--- src/rtl/cgra_config_sink.sv ---
// Tile-side CGRA configuration endpoint: decodes one (addr, data) pair per
// cycle into register writes/reads and flags when the config stream is idle.
module cgra_config_sink #(
  parameter logic [15:0] TILE_ID     = 16'h0001,
  parameter int          NUM_REGS    = 8,
  parameter int          IDLE_CYCLES = 4
) (
  input  logic                    clk_in,
  input  logic                    reset_in,
  input  logic [31:0]             config_addr_in,
  input  logic [31:0]             config_data_in,
  output logic [NUM_REGS*32-1:0]  cfg_regs_out,
  output logic [31:0]             read_data_out,
  output logic                    read_valid_out,
  output logic [15:0]             write_count_out,
  output logic                    config_done_out,
  output logic                    illegal_out
);

  localparam int IW = (NUM_REGS > 1) ? $clog2(NUM_REGS) : 1;
  localparam int CW = $clog2(IDLE_CYCLES + 1);

  typedef enum logic [1:0] {
    WAIT_FIRST,
    LOADING,
    DONE
  } state_t;

  state_t        state_q, state_d;
  logic [CW-1:0] idle_q, idle_d;

  logic [7:0]    op;
  logic [7:0]    idx;
  logic [IW-1:0] ridx;
  logic          idle;
  logic          match;
  logic          in_range;
  logic          wr_ok;
  logic          rd_op;
  logic          bad;

  logic [31:0]   regs [NUM_REGS];

  assign op       = config_addr_in[31:24];
  assign idx      = config_addr_in[23:16];
  assign ridx     = idx[IW-1:0];
  assign idle     = (config_addr_in == 32'h0);
  assign match    = !idle && (config_addr_in[15:0] == TILE_ID);
  assign in_range = ({1'b0, idx} < 9'(NUM_REGS));
  assign wr_ok    = match && (op == 8'h00) && in_range;
  assign rd_op    = match && (op == 8'h01);
  assign bad      = match && !(((op == 8'h00) || (op == 8'h01)) && in_range);

  for (genvar i = 0; i < NUM_REGS; i++) begin : g_flat
    assign cfg_regs_out[32*i +: 32] = regs[i];
  end

  always_ff @(posedge clk_in) begin
    if (reset_in) begin
      for (int i = 0; i < NUM_REGS; i++) regs[i] <= '0;
      read_data_out   <= '0;
      read_valid_out  <= 1'b0;
      write_count_out <= '0;
      illegal_out     <= 1'b0;
    end else begin
      read_valid_out <= rd_op;
      if (wr_ok) begin
        regs[ridx] <= config_data_in;
        if (write_count_out != 16'hFFFF)
          write_count_out <= write_count_out + 16'd1;
      end
      if (rd_op)
        read_data_out <= in_range ? regs[ridx] : 32'h0;
      if (bad)
        illegal_out <= 1'b1;
    end
  end

  always_ff @(posedge clk_in) begin
    if (reset_in) begin
      state_q <= WAIT_FIRST;
      idle_q  <= '0;
    end else begin
      state_q <= state_d;
      idle_q  <= idle_d;
    end
  end

  // Done is entered on the edge that completes the IDLE_CYCLES-th idle cycle
  always_comb begin
    state_d = state_q;
    idle_d  = '0;
    unique case (state_q)
      WAIT_FIRST: begin
        if (wr_ok) state_d = LOADING;
      end
      LOADING: begin
        if (idle) begin
          if (idle_q == CW'(IDLE_CYCLES - 1)) state_d = DONE;
          else idle_d = idle_q + CW'(1);
        end
      end
      DONE: begin
        if (wr_ok) state_d = LOADING;
      end
      default: state_d = WAIT_FIRST;
    endcase
  end

  assign config_done_out = (state_q == DONE);

endmodule
--- config.mk ---
export PLATFORM = asap7
export DESIGN_NAME = cgra_config_sink
export DESIGN_NICKNAME = d
export VERILOG_FILES = /design/src/rtl/cgra_config_sink.sv
export SDC_FILE = /design/constraint.sdc
export NUM_CORES = 1
export LEC_CHECK = 0
export ABC_AREA = 1
export ABC_CLOCK_PERIOD_IN_PS = 530
export BUFFER_PORTS_ARGS = -buffer_cell BUFx2_ASAP7_75t_R
export CORE_UTILIZATION = 61
export CORNER = BC
export CTS_CLUSTER_DIAMETER = 30
export CTS_CLUSTER_SIZE = 8
export DETAILED_ROUTE_END_ITERATION = 7
export PLACE_DENSITY = 0.94
export SLEW_MARGIN = 20
export SYNTH_ARGS = -nofsm -noshare
export SYNTH_HDL_FRONTEND = slang
export SYNTH_SLANG_ARGS = --single-unit
--- constraint.sdc ---
# times in ps, capacitances in fF
create_clock -name clk_in -period 530 [get_ports clk_in]
set_input_delay 106 -clock clk_in [delete_from_list [all_inputs] [get_ports clk_in]]
set_output_delay 106 -clock clk_in [all_outputs]
set_load 2 [all_outputs]
After elaboration in Yosys (flattened, before gate mapping)
Memory sizes are Yosys's and may differ from the RTL's.
Index checks and enable logic that the tools add are counted.
{"block": "totals", "reg_bits": 55, "mem_bits_rw": 256, "input_bits": 66, "out_inout_bits": 307, "elab_cells": 51, "mem_count": 1}
{"memory": "regs", "words": 8, "word_bits": 32, "rd": 9, "rd_clocked_by_memory_dff": 0, "write_ports": 8, "line_no": "42", "source": "logic [31:0] regs [NUM_REGS];"}
{"block": "op_classes", "add_sub_neg": 2, "n_lt_le_gt_ge": 1, "n_eq_ne": 9, "mux": 13, "n_bitwise": 2, "reduce_logical": 17}
{"op": "$mux 32", "count": 2}
{"op": "$logic_not 32->1", "count": 1}
{"op": "$reduce_or 32->1", "count": 1}
{"op": "$add 16x1->16 const B", "count": 1}
{"op": "$eq 16x1->1 const B", "count": 1}
{"op": "$ne 16x16->1 const B", "count": 1}
{"op": "$eq 8x1->1 const B", "count": 1}
{"op": "$logic_not 8->1", "count": 1}
{"op": "$lt 8x4->1 const B", "count": 1}
{"op": "$logic_and 1x1->1", "count": 6}
{"op": "$mux 1", "count": 6}
{"op": "$mux 2", "count": 3}
{"op": "$ne 2x2->1 const B", "count": 2}
{"op": "$pmux 2 s2", "count": 1}
{"op": "$reduce_or 4->1", "count": 1}
{"op": "$add 3x1->3 const B", "count": 1}
{"op": "$eq 3x2->1 const B", "count": 1}
{"op": "$mux 3", "count": 1}
{"op": "$reduce_and 3->1", "count": 1}
{"op": "$eq 2x1->1 const B", "count": 1}
{"op": "$eq 2x2->1 const B", "count": 1}
{"op": "$logic_not 1->1", "count": 2}
{"op": "$logic_not 2->1", "count": 1}
{"op": "$ne 2x1->1 const B", "count": 1}
{"op": "4 further kinds", "count": 5}

Longest topological paths before layout
Gate-level depths: netlist of the first run.
{"block": "logic_depth", "depth_word": 10, "mapped_depth": 13, "ltp_nobuf": 10}

Worst setup path before layout of the first run
OpenSTA, ideal clock, no wires.
{"block": "synth_path", "path_type": "in2reg", "startpoint": "input port config_addr_in[30]", "endpoint": "memory regs[0][0]", "setup_time_ps": 15.4, "t_arrival_ps": 264.7, "required_time_ps": 514.6, "path_slack_ps": 249.9, "path_stages": 12, "n_path_buf": 3, "path_cell_list": "NOR2x1 -> NAND2x1 -> NOR2x1 -> NAND2x1 -> NOR2x2 -> INVx3 -> BUFx12f -> OA21x2 -> BUFx6f -> BUFx12f -> NAND2x2 -> NAND2x2"}
{"item": "start: declaration", "line_no": "10", "source": "input logic [31:0] config_addr_in,"}
{"item": "end: declaration", "line_no": "42"}

==> reports/results.ini, run 1 <==
[critical_path]
ff2ff_setup_slack_ps=282
reg2reg_from=write_count_out[0]
critPathCaptureType=flop
worstSetupStartpointType=primary input
reg2regPathDepth=8
crit_path_cell_trace=BUFx4 -> INVx3 -> BUFx3 -> NOR2x1 -> AOI21x1 -> BUFx3 -> NAND2x1 -> OAI21x1
crit_path_top_delay_cell=BUFx3
crit_type=primary input to flop
crit_fanout=50
regToRegEndpoint=write_count_out[1]
crit_path_frequent_cell=BUFx3
crit_required_ps=588
cpPeakStageDelay_ps=65
cp.arrival_ps=407

[route]
vias=18500
drt_pre_antenna_iters=4
post_drt_wl_per_cell_um=2.481
drt.antenna.violating_nets=0
via_per_inst=7.381
initialDrtViolationCount=203
drc_errors=0
wl_um=6221

[timing]
timing.final.crit_share_pct=65.73
worst_slew_margin_rel_pct=17.13
max_freq_mhz=2871
slew_viol_final=0
tightest_slew_ps=265.2
finalSetupViolations=0
layout_setup_ws_ps=181.6
tns_ps=0
clock_skew_ps=4.552
fin_crit_ps=348.4
hold_viol_final=0
rsz0062_at_grt=no

[synth]
syn_nets=2087
synth_area_per_cell_sq_um=0.1189
ys_types=29
syn_area_sq_um=240.3
ys.warnings.count=1
synth_cells=2021
ys_seq_area_share_pct=37.74
ys_ff_latch=311

[clock_tree]
ctsHoldBuffers=0
postCtsSetupRepairBufs=0
cts.repair.resized=0
clock_path_buffers=3
cts_buffers=44
clk_pin_slew_ps=10
tritoncts=done
clk_latency_ps=75
cts_sinks=311
clockRootBuffer=BUFx4
htree_levels=2

[finish]
num_antenna_cells=0
fill_cells=1879
drive_gt1_share_pct=22.83
layout.nets=2425
final_common_cell=NAND2x1
area_delta_synth_final_pct=13.92
final_cell_mix=571 x NAND2x1, 372 x BUFx2, 354 x INVx1, 311 x DFFHQNx1, 269 x OAI21x1

[placed_design]
dp.final_hpwl_um=4696
preCtsSetupSlack_ps=116.4
place.gp.congestion=0.6030
io_buffers=372

[die]
die_area_sq_um=477.2
io_pins=373
core_area_sq_um=390.6
start_util_pct=61.51
chipWidth_um=21.85
rows=73
die_y_um=21.85

[hold_path]
hold_class=flop to flop
hold_end=idle_q[2]
hold_depth=1
min_from=idle_q[2]

[power_and_ir_drop]
p_leak_nw=180.0
power.density_nw_per_um2=6163
vdd_ir_drop_max_v=0.002345

[job]
maxCapViolations=0

[global_route]
grt_pass1_wl_um=9327
grt_usage_pct=15.49
grt_max_degree=87
grt_pass1_vias=17060
grt-ovfl-total=0

[run_status]
status=completed

## final cells by class
class | count | area [sq um] | area share, %
well taps | 146 | 4.257 | 1.555
inverters | 358 | 15.75 | 5.753
multi-input cells | 1239 | 124.5 | 45.49
clock buffers | 46 | 7.582 | 2.770
flip-flops and latches | 311 | 90.69 | 33.13
repair buffers | 405 | 30.79 | 11.25
clock inverters | 2 | 0.1458 | 0.05327
## layer usage
| layer | GRT usage (%) | vias to the layer above | routed length, um |
|---|---|---|---|
| M5 | 4.210 | 0 | 260 |
| M7 | 0 | - | 0 |
| M1 | - | 6819 | - |
| M4 | 5.354 | 296 | 953 |
| M3 | 32.59 | 1558 | 3077 |
| M2 | 33.16 | 9831 | 1929 |
| M6 | 0 | 0 | 0 |
## registers in the layout (all words and copies together) (netlist names)
signal and flops:
regs 256, illegal_out 1, read_valid_out 1, idle_q 3, write_count_out 16, read_data_out 32, state_q 2
## critical path: cells and delay by family
kind	cells	cell delay, ps
AO/OA/AOI/OAI	2	20
buffers and inverters	4	193
AND/OR/NAND/NOR	2	47
## where the power goes
group | leakage (nW) | total [mW] | internal (mW) | switching (mW)
clock network | 6.61 | 0.677 | 0.367 | 0.310
logic | 122 | 0.123 | 0.0290 | 0.0935
registers | 51.3 | 0.888 | 0.888 | 0.0000000678
total | 180 | 1.69 | 1.28 | 0.403
## cells by family after synthesis
group / count (synthesis) / share of synthesized area [%]
compound gates: 525 / 23.53
xor+xnor: 8 / 0.5340
simple gates: 706 / 27.76
flops: 311 / 37.74
buf+inv: 471 / 10.44
## Yosys cell counts, drive strengths merged
cell type,n,area [sq um]
AO21,163,14.26
OR4,1,0.1021
OAI21,269,31.38
AO22,1,0.1312
NOR2,46,4.316
INV,358,15.72
OR2,1,0.08748
AND3,6,0.5249
AOI21,89,10.38
AOI211,1,0.1750
DFFHQN,311,90.69
BUF,113,9.360
OR3,1,0.08748
OA21,2,0.2041
NAND2,633,58.99
AND2,4,0.4082
XOR2,7,1.123
NOR3,5,0.8019
NAND3,8,1.283
AND4,1,0.1021
XNOR2,1,0.1604
## how the worst max path moves through the flow
stage / from / to / slack, ps
final: config_addr_in[16] / regs[7][17] / 182
after global routing: config_addr_in[16] / regs[7][17] / 182
after CTS: config_addr_in[16] / regs[7][17] / 191
after detailed placement: config_addr_in[16] / regs[7][15] / 116
after global placement: config_addr_in[16] / regs[7][13] / 122
after floorplan: config_addr_in[30] / regs[0][0] / 250
## per-stage QoR
step	hold WS [ps]	total power [mW]	cells	cell area, sq um	utilization, %
3_5_place_dp	35.37	1.035	2459	266.0	68.10
6_report	36.03	1.687	2507	273.7	70.08
3_3_place_gp	33.90	1.030	2453	264.9	67.81
2_1_floorplan	33.13	1.008	2021	240.3	-
5_1_grt	37.61	1.716	2507	273.7	70.08
4_1_cts	35.51	1.685	2507	273.7	70.08
Power figures use the tool's default switching activity.
==> run 2, diff against run 1 <==
--- a/config.mk
+++ b/config.mk
@@ -6,14 +6,14 @@
 export NUM_CORES = 1
 export LEC_CHECK = 0
 export ABC_AREA = 1
-export ABC_CLOCK_PERIOD_IN_PS = 530
+export ABC_CLOCK_PERIOD_IN_PS = 302
 export BUFFER_PORTS_ARGS = -buffer_cell BUFx2_ASAP7_75t_R
-export CORE_UTILIZATION = 61
+export CORE_UTILIZATION = 51
 export CORNER = BC
 export CTS_CLUSTER_DIAMETER = 30
 export CTS_CLUSTER_SIZE = 8
 export DETAILED_ROUTE_END_ITERATION = 7
-export PLACE_DENSITY = 0.94
+export PLACE_DENSITY = 0.85
 export SLEW_MARGIN = 20
 export SYNTH_ARGS = -nofsm -noshare
 export SYNTH_HDL_FRONTEND = slang
==> constraint.sdc (replaced) <==
# times in ps, capacitances in fF
create_clock -name clk_in -period 302 [get_ports clk_in]
set_input_delay 60.4 -clock clk_in [delete_from_list [all_inputs] [get_ports clk_in]]
set_output_delay 60.4 -clock clk_in [all_outputs]
set_load 2 [all_outputs]
==> reports/results.ini, run 2 (same netlist as run 1, synthesis figures left out) <==
[clock_tree]
clk_pin_slew_ps=8
tritoncts=done
cts.repair.resized=0
htree_levels=2
cts_buffers=44
postCtsSetupRepairBufs=0
cts_sinks=311
clk_latency_ps=73
ctsHoldBuffers=0
clockRootBuffer=BUFx8
clock_path_buffers=3

[finish]
fill_cells=2262
area_delta_synth_final_pct=17.62
drive_gt1_share_pct=23.55
final_common_cell=NAND2x1
largest_reg_flops=256
reg_top3=regs (256), read_data_out (32), write_count_out (16)
layout.nets=2447
final_cell_mix=571 x NAND2x1, 372 x BUFx2, 354 x INVx1, 311 x DFFHQNx1, 269 x OAI21x1
top_register=regs
num_antenna_cells=0

[critical_path]
worstSetupStartpointType=flop
crit_required_ps=360
crit_path_cell_trace=NOR2x2 -> NAND2x1 -> NOR2x2 -> NAND3x1 -> NOR2x1 -> AOI21x1 -> NAND2x1 -> AOI21x1
crit_path_top_delay_cell=AOI21x1
critPathCaptureType=flop
cp.buffers_inverters=0
crit_family=simple AND/OR/NAND/NOR gates
crit_type=flop to flop
cp.arrival_ps=309
cpPeakStageDelay_ps=51
crit_fanout=13

[run_status]
status=completed

[power_and_ir_drop]
switching_power_mw=0.8690
p_sw_share_pct=23.15
vdd_ir_drop_max_v=0.008092
power.density_nw_per_um2=13280
p_leak_nw=190.0
p_seq_share_pct=41.8
p_clk_share_pct=52.4
pwr-share-comb_pct=5.8
p_int_mw=2.885

[route]
wl_um=6539
drt.antenna.violating_nets=0
initialDrtViolationCount=219
post_drt_wl_per_cell_um=2.572
via_per_inst=7.327
vias=18630
drc_errors=0
drt_pre_antenna_iters=4

[die]
rows=80
die_y_um=23.71
io_pins=373
chipWidth_um=23.71
die_area_sq_um=561.9
start_util_pct=51.37
core_area_sq_um=467.7

[global_route]
grt_pass1_vias=17330
grt_max_degree=55
grt_usage_pct=13.81
grt-ovfl-total=0
grt_pass1_wl_um=9700

[timing]
tns_ps=0
fin_crit_ps=250.8
layout_setup_ws_ps=51.17
clock_skew_ps=7.564
hold_viol_final=0
slew_viol_final=0
timing.final.crit_share_pct=83.05
rsz0062_at_grt=no
finalSetupViolations=0
tightest_slew_ps=133.8
worst_slew_margin_rel_pct=58.18
max_freq_mhz=3987

[job]
maxCapViolations=0

[placed_design]
place.gp.congestion=0.5752
dp.final_hpwl_um=4865
preCtsSetupSlack_ps=26.65
io_buffers=372

[hold_path]
hold_class=primary input to flop

-- run 2: cell count changes in the layout (fill, tap and decap cells not counted), moves of 2 or more --
cell / delta
BUFx10: -4
BUFx16f: +39
BUFx3: +15
BUFx4: -5
BUFx6f: +11
BUFx8: -35
INVx3: -2
-- run 2: through the flow --
| stage | instance area, sq um | hold slack, ps | utilization [%] | total power [mW] | std cells |
|---|---|---|---|---|---|
| final | 282.6 | 6.502 | 60.42 | 3.754 | 2542 |
| after global routing | 282.6 | 3.922 | 60.42 | 3.809 | 2542 |
| after CTS | 282.6 | 4.059 | 60.42 | 3.747 | 2542 |
| after detailed placement | 268.6 | 35.70 | 57.43 | 1.820 | 2495 |
| after global placement | 268.6 | 33.80 | 57.43 | 1.819 | 2495 |
| after floorplan | 240.3 | 33.13 | - | 1.769 | 2021 |
-- run 2: area by class of cell --
type,instances,area [sq um],area share (%)
multi-input combinational,1239,124.6,44.10
sequential,311,90.69,32.09
timing repair buffer,427,32.89,11.64
inverter,358,15.75,5.572
clock buffer,45,13.46,4.762
tap,160,4.666,1.651
clock inverter,2,0.5249,0.1857
-- run 2: worst reg2reg max path, stage delays in order, from the launching register on --
cell and delay [ps]:
DFFHQNx1 51, NOR2x2 21, NAND2x1 25, NOR2x2 20, NAND3x1 24, NOR2x1 15, AOI21x1 51, NAND2x1 19
AOI21x1 10
-- run 2: metal layers --
| layer | track usage (%) | routed length, um | part of all wire (%) | vias up |
|---|---|---|---|---|
| M7 | 0 | 0 | 0 | - |
| M6 | 0 | 5 | 0.076 | 0 |
| M5 | 3.188 | 273 | 4.2 | 2 |
| M4 | 4.089 | 922 | 14 | 288 |
| M3 | 29.82 | 3280 | 50 | 1559 |
| M2 | 29.86 | 2057 | 31 | 9916 |
| M1 | - | - | - | 6861 |
-- run 2: worst paths after layout --
| path | startpoint | endpoint | slack (ps) | cells after the start |
|---|---|---|---|---|
| max | write_count_out[0] | write_count_out[8] | 51 | 8 |
| min | config_data_in[9] | regs[0][9] | 7 | 3 |
| max reg2reg | write_count_out[0] | write_count_out[8] | 51 | 8 |
| min reg2reg | idle_q[2] | idle_q[2] | 36 | 1 |
-- run 2: power by group through the flow --
| stage | logic [mW] | clock network (mW) | registers [mW] |
|---|---|---|---|
| final | 0.218 | 1.97 | 1.57 |
| after global routing | 0.225 | 2.02 | 1.57 |
| after CTS | 0.217 | 1.96 | 1.57 |
| after detailed placement | 0.217 | 0 | 1.60 |
| after global placement | 0.215 | 0 | 1.60 |
| after floorplan | 0.165 | 0 | 1.60 |
